**config.mk**
```make
export PLATFORM = ihp-sg13g2
export DESIGN_NAME = wb_bus_arbiter_flat
export DESIGN_NICKNAME = d
export VERILOG_FILES = /design/src/rtl/wb_bus_arbiter_if.sv /design/src/rtl/wb_bus_arbiter.sv /design/src/flat_wrapper.sv
export SDC_FILE = /design/constraint.sdc
export NUM_CORES = 1
export LEC_CHECK = 0
export BUFFER_PORTS_ARGS = -buffer_cell sg13g2_buf_2
export CAP_MARGIN = 10
export CORE_MARGIN = 20
export CORE_UTILIZATION = 49
export CTS_CLUSTER_SIZE = 6
export DETAILED_ROUTE_END_ITERATION = 10
export PLACE_DENSITY = 0.84
export SLEW_MARGIN = 20
export SYNTH_ARGS = -nofsm -noshare
export SYNTH_HDL_FRONTEND = slang
export SYNTH_SLANG_ARGS = --single-unit
```
**constraint.sdc**
```tcl
create_clock -name i_clk -period 3.55 [get_ports i_clk]
set_clock_uncertainty 0.15 [all_clocks]
set_input_delay 0.71 -clock i_clk [delete_from_list [all_inputs] [get_ports i_clk]]
set_output_delay 0.71 -clock i_clk [all_outputs]
set_load 0.005 [all_outputs]
```
**src/rtl/wb_bus_arbiter_if.sv**
```systemverilog
// Writeback bus bundle between the seven result sources, the arbiter and the register-file write port.
// Build option WB_ARB_LOCK_EN adds the per-source i_lock vector.
interface wb_bus_arbiter_if #(
  parameter int DATA_W = 32,
  parameter int N_SRC  = 7
);
  logic [N_SRC-1:0]  i_req;
  logic [DATA_W-1:0] i_data_0;
  logic [DATA_W-1:0] i_data_1;
  logic [DATA_W-1:0] i_data_2;
  logic [DATA_W-1:0] i_data_3;
  logic [DATA_W-1:0] i_data_4;
  logic [DATA_W-1:0] i_data_5;
  logic [DATA_W-1:0] i_data_6;
  logic [N_SRC-1:0]  o_gnt;
  logic              i_ready;
  logic              o_valid;
  logic [DATA_W-1:0] o_data;
  logic [3:0]        o_sel;
  logic [15:0]       o_busy_cnt;
`ifdef WB_ARB_LOCK_EN
  logic [N_SRC-1:0]  i_lock;
`endif

  // Arbiter side: owns the grant vector and the registered output slot.
  modport master (
`ifdef WB_ARB_LOCK_EN
    input  i_lock,
`endif
    input  i_req,
    input  i_data_0, i_data_1, i_data_2, i_data_3, i_data_4, i_data_5, i_data_6,
    input  i_ready,
    output o_gnt,
    output o_valid,
    output o_data,
    output o_sel,
    output o_busy_cnt
  );

  // Requester/consumer side: the datapath sources plus the write-port sink.
  modport slave (
`ifdef WB_ARB_LOCK_EN
    output i_lock,
`endif
    output i_req,
    output i_data_0, i_data_1, i_data_2, i_data_3, i_data_4, i_data_5, i_data_6,
    output i_ready,
    input  o_gnt,
    input  o_valid,
    input  o_data,
    input  o_sel,
    input  o_busy_cnt
  );
endinterface

```
**src/rtl/wb_bus_arbiter.sv**
```systemverilog
// Round-robin arbiter for seven writeback sources feeding one registered valid/ready slot.
// Define WB_ARB_LOCK_EN to let a granted source hold priority for multi-beat writebacks.
module wb_bus_arbiter #(
  parameter int DATA_W = 32,
  parameter int N_SRC  = 7
) (
  input logic             i_clk,
  input logic             i_rst_n,
  wb_bus_arbiter_if.master bus
);

  typedef enum logic {
    S_EMPTY = 1'b0,
    S_FULL  = 1'b1
  } slot_state_e;

  slot_state_e       state_q, state_d;
  logic [2:0]        rr_ptr;
  logic [2:0]        ptr_eff;
  logic [2:0]        search_start;
  logic [3:0]        cand;
  logic              gnt_any;
  logic [2:0]        gnt_idx;
  logic              slot_valid;
  logic              slot_free;
  logic              grant_fire;
  logic [N_SRC-1:0]  gnt_vec;
  logic [DATA_W-1:0] sel_word;
  logic [DATA_W-1:0] data_q;
  logic [3:0]        sel_q;
  logic [15:0]       busy_cnt;

  function automatic logic [2:0] wrap_inc(input logic [2:0] p);
    return (p >= 3'd6) ? 3'd0 : p + 3'd1;
  endfunction

  // A corrupted pointer value of 7 behaves exactly like 0.
  assign ptr_eff    = (rr_ptr > 3'd6) ? 3'd0 : rr_ptr;
  assign slot_valid = (state_q == S_FULL);
  assign slot_free  = !slot_valid || bus.i_ready;

`ifdef WB_ARB_LOCK_EN
  logic lock_hold;
  logic lock_kept;

  // While locked the pointer parks on the owner; once the owner lets go,
  // the search begins just past it so the burst yields to the next source.
  assign lock_kept    = bus.i_req[ptr_eff] && bus.i_lock[ptr_eff];
  assign search_start = (lock_hold && !lock_kept) ? wrap_inc(ptr_eff) : ptr_eff;
`else
  assign search_start = ptr_eff;
`endif

  // NOTE: every variable driven here gets a default before any branch, so no latch can be inferred.
  always_comb begin
    gnt_any = 1'b0;
    gnt_idx = 3'd0;
    cand    = 4'd0;
    for (int i = 0; i < N_SRC; i++) begin
      cand = {1'b0, search_start} + 4'(i);
      if (cand >= 4'd7) cand = cand - 4'd7;
      if (!gnt_any && bus.i_req[cand[2:0]]) begin
        gnt_any = 1'b1;
        gnt_idx = cand[2:0];
      end
    end
  end

  assign grant_fire = slot_free && gnt_any;

  always_comb begin
    gnt_vec = '0;
    if (i_rst_n && grant_fire) gnt_vec[gnt_idx] = 1'b1;
  end

  // Out-of-range select codes fall through to source 0.
  always_comb begin
    sel_word = bus.i_data_0;
    case (gnt_idx)
      3'd1:    sel_word = bus.i_data_1;
      3'd2:    sel_word = bus.i_data_2;
      3'd3:    sel_word = bus.i_data_3;
      3'd4:    sel_word = bus.i_data_4;
      3'd5:    sel_word = bus.i_data_5;
      3'd6:    sel_word = bus.i_data_6;
      default: sel_word = bus.i_data_0;
    endcase
  end

  always_comb begin
    state_d = state_q;
    case (state_q)
      S_EMPTY: if (grant_fire) state_d = S_FULL;
      S_FULL:  if (bus.i_ready && !grant_fire) state_d = S_EMPTY;
      default: state_d = S_EMPTY;
    endcase
  end

  // NOTE: sequential state uses non-blocking assignments so all flops update together at the edge.
  always_ff @(posedge i_clk or negedge i_rst_n) begin
    if (!i_rst_n) begin
      state_q <= S_EMPTY;
    end else begin
      state_q <= state_d;
    end
  end

  // NOTE: the datapath word is reset too, since the write port observes o_data=0 straight out of reset.
  always_ff @(posedge i_clk or negedge i_rst_n) begin
    if (!i_rst_n) begin
      data_q <= '0;
      sel_q  <= 4'd0;
    end else if (grant_fire) begin
      data_q <= sel_word;
      sel_q  <= {1'b0, gnt_idx};
    end
  end

  always_ff @(posedge i_clk or negedge i_rst_n) begin
    if (!i_rst_n) begin
      busy_cnt <= 16'd0;
    end else if (slot_valid && !bus.i_ready && (busy_cnt != 16'hFFFF)) begin
      busy_cnt <= busy_cnt + 16'd1;
    end
  end

`ifdef WB_ARB_LOCK_EN
  always_ff @(posedge i_clk or negedge i_rst_n) begin
    if (!i_rst_n) begin
      rr_ptr    <= 3'd0;
      lock_hold <= 1'b0;
    end else if (grant_fire) begin
      if (bus.i_lock[gnt_idx]) begin
        rr_ptr    <= gnt_idx;
        lock_hold <= 1'b1;
      end else begin
        rr_ptr    <= wrap_inc(gnt_idx);
        lock_hold <= 1'b0;
      end
    end else if (lock_hold && !lock_kept) begin
      rr_ptr    <= wrap_inc(ptr_eff);
      lock_hold <= 1'b0;
    end
  end
`else
  always_ff @(posedge i_clk or negedge i_rst_n) begin
    if (!i_rst_n) begin
      rr_ptr <= 3'd0;
    end else if (grant_fire) begin
      rr_ptr <= wrap_inc(gnt_idx);
    end
  end
`endif

  assign bus.o_gnt      = gnt_vec;
  assign bus.o_valid    = slot_valid;
  assign bus.o_data     = data_q;
  assign bus.o_sel      = sel_q;
  assign bus.o_busy_cnt = busy_cnt;

endmodule

```
**src/flat_wrapper.sv**
```systemverilog
// flat-port wrapper written by rule: the top's interface ports become plain ports
module wb_bus_arbiter_flat 
#(
  parameter int DATA_W = 32,
  parameter int N_SRC  = 7
)
  (i_clk, i_rst_n, bus_i_req, bus_i_data_0, bus_i_data_1, bus_i_data_2, bus_i_data_3, bus_i_data_4, bus_i_data_5, bus_i_data_6, bus_i_ready, bus_o_gnt, bus_o_valid, bus_o_data, bus_o_sel, bus_o_busy_cnt);
  wb_bus_arbiter_if #(.DATA_W(DATA_W), .N_SRC(N_SRC)) bus_i ();
  input logic i_clk;
  input logic i_rst_n;
  input wire logic [$bits(bus_i.i_req)-1:0] bus_i_req;
  input wire logic [$bits(bus_i.i_data_0)-1:0] bus_i_data_0;
  input wire logic [$bits(bus_i.i_data_1)-1:0] bus_i_data_1;
  input wire logic [$bits(bus_i.i_data_2)-1:0] bus_i_data_2;
  input wire logic [$bits(bus_i.i_data_3)-1:0] bus_i_data_3;
  input wire logic [$bits(bus_i.i_data_4)-1:0] bus_i_data_4;
  input wire logic [$bits(bus_i.i_data_5)-1:0] bus_i_data_5;
  input wire logic [$bits(bus_i.i_data_6)-1:0] bus_i_data_6;
  input wire logic [$bits(bus_i.i_ready)-1:0] bus_i_ready;
  output wire logic [$bits(bus_i.o_gnt)-1:0] bus_o_gnt;
  output wire logic [$bits(bus_i.o_valid)-1:0] bus_o_valid;
  output wire logic [$bits(bus_i.o_data)-1:0] bus_o_data;
  output wire logic [$bits(bus_i.o_sel)-1:0] bus_o_sel;
  output wire logic [$bits(bus_i.o_busy_cnt)-1:0] bus_o_busy_cnt;
  assign bus_i.i_req = bus_i_req;
  assign bus_i.i_data_0 = bus_i_data_0;
  assign bus_i.i_data_1 = bus_i_data_1;
  assign bus_i.i_data_2 = bus_i_data_2;
  assign bus_i.i_data_3 = bus_i_data_3;
  assign bus_i.i_data_4 = bus_i_data_4;
  assign bus_i.i_data_5 = bus_i_data_5;
  assign bus_i.i_data_6 = bus_i_data_6;
  assign bus_i.i_ready = bus_i_ready;
  assign bus_o_gnt = bus_i.o_gnt;
  assign bus_o_valid = bus_i.o_valid;
  assign bus_o_data = bus_i.o_data;
  assign bus_o_sel = bus_i.o_sel;
  assign bus_o_busy_cnt = bus_i.o_busy_cnt;
  wb_bus_arbiter #(.DATA_W(DATA_W), .N_SRC(N_SRC)) u_core (.i_clk(i_clk), .i_rst_n(i_rst_n), .bus(bus_i));
endmodule
```
==> reports/summary.txt, run 1 <==
CTS tree: done
HPWL after detailed placement: 26.6 mm
H-tree level count: 3
clk sinks: 55
setup violators final: 0
first-pass GRT wire length: 45.5 mm
unrepaired setup endpoints after global routing: no
Worst Setup End Kind: output port
Final ANT Viol Nets: 0
Initial Util: 50.8%
Critical Path Start Type: register
row count: 35
wire length on Metal2: 14.5 mm
Worst-Skew Late Latency: 0.23 ns
hold buffers post-CTS: 0
routed wire length: 30.9 mm
vias in the first global route: 6250
DR pass1 iterations: 5
drt drc: 0
share of cells above drive strength 1: 33.8%
Resized cells post-CTS: 0
die width: 176 µm
# Taps: 0
CP Data Required Time: 2.69 ns
# IOs: 294
post-DR wirelength/cell: 33.1 µm
initial antenna violation count: 0
WS Path Type: register to output port
sequential fraction of the synthesis area: 29.5%
Area Growth Syn to Fin: 29.3%
Die Span Y: 176 µm
crit-path max FO: 7
Die Area: 31100 µm²
pin count of the biggest net entering global routing: 9
grt ovf: 0
Tmin final: 3.36 ns
Hold/Removal Path Class: register to register
Fin Setup TNS: 0 ns
Synthesized Nets: 851
CTS root buf: buf_4
YS warnings: 1
FF+latch count, synth: 55
nets: 1171
via count: 5965
All-Layer GR Usage: 13.1%
# port buffers: 292
Slew headroom: 86.2%
Slew Limit Fails: 0
run status: completed
CP arrival: 2.50 ns
Mapped Cells: 617
wire length on Metal4: 1.52 mm
Metal3 routed WL: 14.9 mm
Worst-path clk slew: 0.05 ns
max frequency: 297 MHz
ant diodes: 0
max-fanout violation count: 0
GP Congestion: 0.662
Clock Path Buffers: 2
final period utilization: 94.8%
area of the core: 18000 µm²
worst-margin pin slew: 0.345 ns
Num CTS Buffers: 9
Vias/cell: 6.37
Hold Violations, Final: 0
post-CTS setup buffers: 0
Yosys cell types: 38
post-synthesis cell area: 9120 µm²
Mean Syn Cell Area: 14.8 µm²
DR iter-0 viols: 487
maxcap violations: 0
## cell usage after synthesis (all sizes together)
cell,n,area [µm²]
nor3,8,87.1
or3,3,38.1
o21ai,28,254
a21oi,23,209
mux4,8,305
nand3b,5,63.5
nor2b,13,129
and2,32,290
or4,1,14.5
nor2,41,312
tielo,1,7.26
nand2b,25,227
nand4,4,43.5
and4,1,14.5
nand3,22,200
or2,8,72.6
mux2,72,1310
dfrbpq,55,2690
nor4,6,65.3
a22oi,58,629
xnor2,9,131
a21o,19,241
xor2,4,58.1
inv,37,203
a221oi,38,552
nand2,34,247
buf,56,650
and3,6,76.2
## registers in the layout (all words and copies together) (netlist names)
| register | cells |
|---|---|
| u_core.bus.o_data | 32 |
| u_core.bus.o_busy_cnt | 16 |
| u_core.bus.o_sel | 3 |
| u_core.rr_ptr | 3 |
| u_core.bus.o_valid | 1 |
## path summary, 6_finish.rpt
check | start | end | slack (ns) | cells past startpoint
max | u_core.rr_ptr[0]$_DFFE_PN0P_ | bus_o_gnt[2] | 0.19 | 13
min | u_core.bus.o_sel[2]$_DFFE_PN0P_ | u_core.bus.o_sel[2]$_DFFE_PN0P_ | 0.14 | 2
max reg2reg | u_core.rr_ptr[0]$_DFFE_PN0P_ | u_core.bus.o_data[17]$_DFFE_PN0P_ | 0.46 | 16
min reg2reg | u_core.bus.o_sel[2]$_DFFE_PN0P_ | u_core.bus.o_sel[2]$_DFFE_PN0P_ | 0.14 | 2
max in group asynchronous | i_rst_n | u_core.bus.o_data[22]$_DFFE_PN0P_ | 1.75 | 5
min in group asynchronous | i_rst_n | u_core.bus.o_data[24]$_DFFE_PN0P_ | 0.59 | 1
## metal layers
layer	GRT usage [%]	part of all wire, %	up-vias
Metal4	0.599	4.9	8
Metal5	0	0.078	-
Metal1	-	-	2937
Metal2	30.3	47	2755
Metal3	22.4	48	265
## cells by family (layout without fill, tap and decap cells)
| group | after synthesis | after routing | share of synthesized area, % |
|---|---|---|---|
| AND/OR/NAND/NOR | 209 | 209 | 20.6 |
| AO/OA/AOI/OAI | 166 | 166 | 20.7 |
| buffers and inverters | 93 | 412 | 9.35 |
| multiplexers | 80 | 80 | 17.7 |
| flip-flops | 55 | 55 | 29.5 |
| XOR/XNOR | 13 | 13 | 2.07 |
| other | 1 | 1 | 0.0796 |
## area by class of cell
class / count / area (µm²)
inverter: 37 / 203
fill: 958 / 6180
tie: 1 / 7.26
clock buffer: 9 / 131
sequential: 55 / 2690
clock inverter: 1 / 5.44
multi-input combinational: 468 / 5570
timing repair buffer: 365 / 3180
## per-stage QoR
stage	std cells	hold WS, ns	cell area, µm²	setup WS, ns	utilization, %
global route	936	0.164	11800	0.0126	65.6
floorplan	617	0.120	9120	0.497	-
finish	936	0.140	11800	0.185	65.6
CTS	936	0.142	11800	0.240	65.6
detailed placement	926	0.128	11700	0.260	64.9
global placement	926	0.122	11700	0.351	64.9
## critical path, stage by stage (launching register included)
cell and delay [ns]:
dfrbpq_1 0.25, buf_1 0.16, buf_1 0.18, and2_1 0.12, a21oi_1 0.07, a221oi_1 0.29, a221oi_1 0.17, a21oi_1 0.15
o21ai_1 0.10, a21o_1 0.17, buf_1 0.16, nor3_2 0.21, nor2b_1 0.15, buf_2 0.10
## cell usage in the layout (no fill, tap or decap), drive strengths merged
master / n
nand2b: 25
and2: 32
inv: 38
o21ai: 28
or4: 1
and3: 6
a21oi: 23
nor2: 41
dfrbpq: 55
nand2: 34
or2: 8
nand3b: 5
xnor2: 9
buf: 374
a21o: 19
xor2: 4
nor4: 6
or3: 3
tielo: 1
a22oi: 58
nor2b: 13
nand3: 22
and4: 1
mux2: 72
nor3: 8
a221oi: 38
nand4: 4
mux4: 8
Power of run 1 is not shown: default switching activity piles up to over one toggle a cycle in this logic, so the estimate is an artifact.
==> run 2, diff against run 1 <==
==> constraint.sdc (replaced) <==
create_clock -name i_clk -period 3.55 [get_ports i_clk]
set_clock_uncertainty 0.15 [all_clocks]
set_input_delay 0.355 -clock i_clk [delete_from_list [all_inputs] [get_ports i_clk]]
set_output_delay 0.355 -clock i_clk [all_outputs]
set_load 0.005 [all_outputs]
==> reports/summary.txt, run 2 (synthesized netlist as in run 1, its figures left out) <==
clk sinks: 55 (unchanged)
# port buffers: 292 (unchanged)
fin area: 11800 µm² (-0.20%)
DR pass1 iterations: 5 (unchanged)
post-CTS setup buffers: 0 (unchanged)
CP peak stage delay: 0.26 ns (-0.03 ns)
Hold Violations, Final: 0 (unchanged)
crit-path max FO: 8 (+1)
CTS tree: done
commonest non-fill, non-tap cells in the layout: 295 x buf_2, 71 x mux2_1, 67 x buf_1
CTS root buf: buf_4
All-Layer GR Usage: 13.1% (-0.032 points)
Die Area: 31100 µm² (unchanged)
CP arrival: 2.72 ns (+0.22 ns)
row count: 35 (unchanged)
Clock Path Buffers: 2 (unchanged)
Hold/Removal Path Class: register to register
pre-CTS setup slack: 0.556 ns (+0.296 ns)
DR iter-0 viols: 504 (+3.5%)
Slew Limit Fails: 0 (unchanged)
Initial Util: 50.8% (unchanged)
most common cell after layout, fill and taps aside: buf_2
Final ANT Viol Nets: 0 (unchanged)
setup violators final: 0 (unchanged)
Fin Setup TNS: 0 ns (unchanged)
Tmin final: 3.22 ns (-0.144 ns)
worst-path cell chain: buf_1 > buf_1 > mux2_2 > o21ai_1 > a21oi_1 > a22oi_1 > and3_2 > a22oi_1 > and2_1 > buf_1 > nor2_2 > nor2b_1 > buf_2
Vias/cell: 6.48 (+1.7%)
WS Path Type: register to output port
Die Span Y: 176 µm (unchanged)
family with the most delay on the worst path: simple AND/OR/NAND/NOR gates
post-DR wirelength/cell: 33.2 µm (+0.51%)
Resized cells post-CTS: 0 (unchanged)
Worst Setup End Kind: output port
HPWL after detailed placement: 26.7 mm (+0.20%)
final period utilization: 90.7% (-4.1 points)
vias in the first global route: 6128 (-2.0%)
final worst setup slack: 0.330 ns (+0.144 ns)
max frequency: 311 MHz (+4.5%)
initial antenna violation count: 0 (unchanged)
run status: completed
hold buffers post-CTS: 0 (unchanged)
max-fanout violation count: 0 (unchanged)
ant diodes: 0 (unchanged)
first-pass GRT wire length: 44.8 mm (-1.4%)
DP Area: 11600 µm² (-0.17%)
Worst-path clk slew: 0.05 ns (about the same)
CP Data Required Time: 3.04 ns (+0.35 ns)
via count: 6046 (+1.4%)
die width: 176 µm (unchanged)
fillcell total: 944 (-1.5%)
# Taps: 0 (unchanged)
most frequent CP cell: buf_1
share of cells above drive strength 1: 33.9% (+0.11 points)
GP Congestion: 0.654 (-1.3%)
Slowest-stage cell, CP: mux2_2
Worst-Skew Late Latency: 0.24 ns (about the same)
drt drc: 0 (unchanged)
Area Growth Syn to Fin: 29.0%
routed wire length: 31.0 mm (+0.19%)
worst-margin pin slew: 0.375 ns (+0.0291 ns)
H-tree level count: 3 (unchanged)
max reg flops: 32 (unchanged)
grt ovf: 0 (unchanged)
nets: 1168 (-0.26%)
area of the core: 18000 µm² (unchanged)
Slew headroom: 85.1% (-1.2 points)
Critical Path Start Type: register
unrepaired setup endpoints after global routing: no
maxcap violations: 0 (unchanged)
pin count of the biggest net entering global routing: 9 (unchanged)
CP bufs+invs: 4 (unchanged)
# IOs: 294 (unchanged)
Num CTS Buffers: 9 (unchanged)
-- run 2: worst reg2reg max path, stage by stage, from the launching register on --
cell	delay [ns]
dfrbpq_1	0.19
buf_1	0.15
buf_1	0.19
mux2_2	0.26
o21ai_1	0.20
a21oi_1	0.11
a22oi_1	0.21
nand4_1	0.16
o21ai_1	0.13
a21o_1	0.13
buf_1	0.17
buf_1	0.19
buf_1	0.26
mux2_1	0.23
and2_1	0.09
a221oi_1	0.10
a22oi_1	0.08
-- run 2: path summary, 6_finish.rpt --
path,endpoint,from,cells past startpoint,slack [ns]
worst max-delay path,bus_o_gnt[6],u_core.rr_ptr[0]$_DFFE_PN0P_,13,0.33
worst min-delay path,u_core.bus.o_sel[0]$_DFFE_PN0P_,u_core.bus.o_sel[0]$_DFFE_PN0P_,2,0.14
worst max register to register,u_core.bus.o_data[30]$_DFFE_PN0P_,u_core.rr_ptr[0]$_DFFE_PN0P_,16,0.45
worst min register to register,u_core.bus.o_sel[0]$_DFFE_PN0P_,u_core.bus.o_sel[0]$_DFFE_PN0P_,2,0.14
max in group asynchronous,u_core.bus.o_data[21]$_DFFE_PN0P_,i_rst_n,4,2.30
min in group asynchronous,u_core.bus.o_data[8]$_DFFE_PN0P_,i_rst_n,1,0.20
-- run 2: layout make-up --
| type | instances | area, µm² | share of cell area (%) |
|---|---|---|---|
| tie | 1 | 7.26 | 0.0617 |
| timing repair buffer | 362 | 3160 | 26.9 |
| multi-input combinational | 468 | 5570 | 47.3 |
| clock buffer | 9 | 131 | 1.11 |
| inverter | 37 | 203 | 1.73 |
| sequential | 55 | 2690 | 22.9 |
| clock inverter | 1 | 5.44 | 0.0462 |
-- run 2: metal layers --
| metal | GRT usage (%) | part of all wire, % | routed length [µm] |
|---|---|---|---|
| Metal2 | 30.2 | 46 | 14100 |
| Metal3 | 22.2 | 48 | 14800 |
| Metal4 | 0.819 | 6.6 | 2040 |
| Metal5 | 0 | 0 | 0 |
-- run 2: per-stage QoR --
step	hold slack, ns	instances	utilization [%]
final	0.135	933	65.5
after global routing	0.161	933	65.5
after CTS	0.140	933	65.5
after detailed placement	0.127	923	64.7
after global placement	0.123	923	64.7
after floorplan	0.120	617	-
Power of run 2 is left out for the same reason.
==> run 3, diff against run 2 <==
Settings changed: CELL_PAD_IN_SITES_DETAIL_PLACEMENT from default to 2, CELL_PAD_IN_SITES_GLOBAL_PLACEMENT from default to 2, CORE_UTILIZATION 49 to 28, PLACE_DENSITY 0.84 to 0.83.
==> reports/summary.txt, run 3 (synthesized netlist as in run 1, its figures left out) <==
wire length on Metal2: 19.1 mm (+35%)
DR pass1 iterations: 4 (-1)
final period utilization: 87.3% (-3.4 points)
Area Growth Syn to Fin: 30.4%
Clock Path Buffers: 2 (unchanged)
area of the core: 32000 µm² (+78%)
unrepaired setup endpoints after global routing: no
Resized cells post-CTS: 0 (unchanged)
CP Data Required Time: 3.04 ns (about the same)
vias in the first global route: 6519 (+6.4%)
nets: 1172 (+0.34%)
Slew headroom: 83.3% (-1.8 points)
Initial Util: 28.5% (-22 points)
Top Metal Used: Metal4
DR iter-0 viols: 282 (-44%)
CP arrival: 2.60 ns (-0.12 ns)
Critical Path Start Type: register
All-Layer GR Usage: 9.80% (-3.3 points)
drt drc: 0 (unchanged)
pin count of the biggest net entering global routing: 9 (unchanged)
routed wire length: 36.8 mm (+19%)
# port buffers: 292 (unchanged)
initial antenna violation count: 0 (unchanged)
clk sinks: 55 (unchanged)
die width: 221 µm (+25%)
setup violators final: 0 (unchanged)
CTS tree: done
Final ANT Viol Nets: 0 (unchanged)
post-DR wirelength/cell: 39.3 µm (+18%)
Worst Setup End Kind: output port
worst-margin pin slew: 0.419 ns (+0.0442 ns)
commonest non-fill, non-tap cells in the layout: 297 x buf_2, 71 x mux2_1, 68 x buf_1
post-CTS setup buffers: 0 (unchanged)
share of cells above drive strength 1: 34.0% (+0.18 points)
ant diodes: 0 (unchanged)
Fin Setup TNS: 0 ns (unchanged)
Num CTS Buffers: 9 (unchanged)
Fin Hold WS: 0.135 ns (-0.000261 ns)
grt ovf: 0 (unchanged)
WS Path Type: register to output port
CTS root buf: buf_8
row count: 47 (+34%)
max-fanout violation count: 0 (unchanged)
hold buffers post-CTS: 0 (unchanged)
Metal3 routed WL: 16.8 mm (+13%)
HPWL after detailed placement: 32.1 mm (+20%)
maxcap violations: 0 (unchanged)
most common cell after layout, fill and taps aside: buf_2
run status: completed
Worst-path clk slew: 0.03 ns (-0.02 ns)
Die Span Y: 221 µm (+25%)
via count: 5893 (-2.5%)
H-tree level count: 3 (unchanged)
fillcell total: 2302 (+140%)
max reg flops: 32 (unchanged)
# IOs: 294 (unchanged)
final worst setup slack: 0.450 ns (+0.120 ns)
Hold/Removal Path Class: register to register
R2R Setup Slk: 0.50 ns (+0.05 ns)
Hold Violations, Final: 0 (unchanged)
Slew Limit Fails: 0 (unchanged)
Worst-Skew Late Latency: 0.18 ns (-0.06 ns)
pre-CTS setup slack: 0.536 ns (-0.0198 ns)
Die Area: 48600 µm² (+56%)
max frequency: 323 MHz (+3.9%)
Tmin final: 3.10 ns (-0.120 ns)
Vias/cell: 6.29 (-2.9%)
# Taps: 0 (unchanged)
first-pass GRT wire length: 52.2 mm (+16%)
GP Congestion: 0.651 (-0.44%)
crit-path max FO: 7 (-1)
wire length on Metal4: 974 µm (-52%)
-- run 3: area by class of cell --
class	count	area, µm²	share of cell area (%)
clock inverter	1	5.44	0.0458
inverter	37	203	1.71
multi-input combinational	468	5570	46.8
sequential	55	2690	22.7
clock buffer	9	212	1.78
tie	1	7.26	0.0610
timing repair buffer	366	3200	26.9
-- run 3: worst max-delay path, stage by stage, from the launching register on --
cell	delay [ns]
dfrbpq_1	0.24
buf_1	0.17
buf_1	0.17
mux2_1	0.19
a221oi_1	0.38
or3_1	0.19
a21o_1	0.09
nand3_1	0.15
and3_1	0.14
buf_1	0.16
nor3_2	0.26
nor2b_1	0.16
buf_2	0.11
-- run 3: path summary, 6_finish.rpt --
| kind | start | endpoint | cells past startpoint |
|---|---|---|---|
| worst max-delay path | u_core.rr_ptr[1]$_DFFE_PN0P_ | bus_o_gnt[2] | 12 |
| worst min-delay path | u_core.bus.o_sel[2]$_DFFE_PN0P_ | u_core.bus.o_sel[2]$_DFFE_PN0P_ | 2 |
| worst max register to register | u_core.rr_ptr[0]$_DFFE_PN0P_ | u_core.bus.o_data[28]$_DFFE_PN0P_ | 15 |
| worst min register to register | u_core.bus.o_sel[2]$_DFFE_PN0P_ | u_core.bus.o_sel[2]$_DFFE_PN0P_ | 2 |
| max in group asynchronous | i_rst_n | u_core.bus.o_data[28]$_DFFE_PN0P_ | 4 |
| min in group asynchronous | i_rst_n | u_core.bus.o_data[20]$_DFFE_PN0P_ | 1 |
-- run 3: routing by layer --
layer | up-vias | GRT usage (%)
Metal5 | - | 0
Metal1 | 2938 | -
Metal3 | 119 | 16.2
Metal4 | 0 | 0
Metal2 | 2836 | 23.8
-- run 3: stage by stage --
step	std cells	area (µm²)	utilization, %
detailed placement	927	11700	36.5
global placement	927	11700	36.5
CTS	937	11900	37.2
global route	937	11900	37.2
floorplan	617	9120	-
finish	937	11900	37.2
Power of run 3 is left out for the same reason.
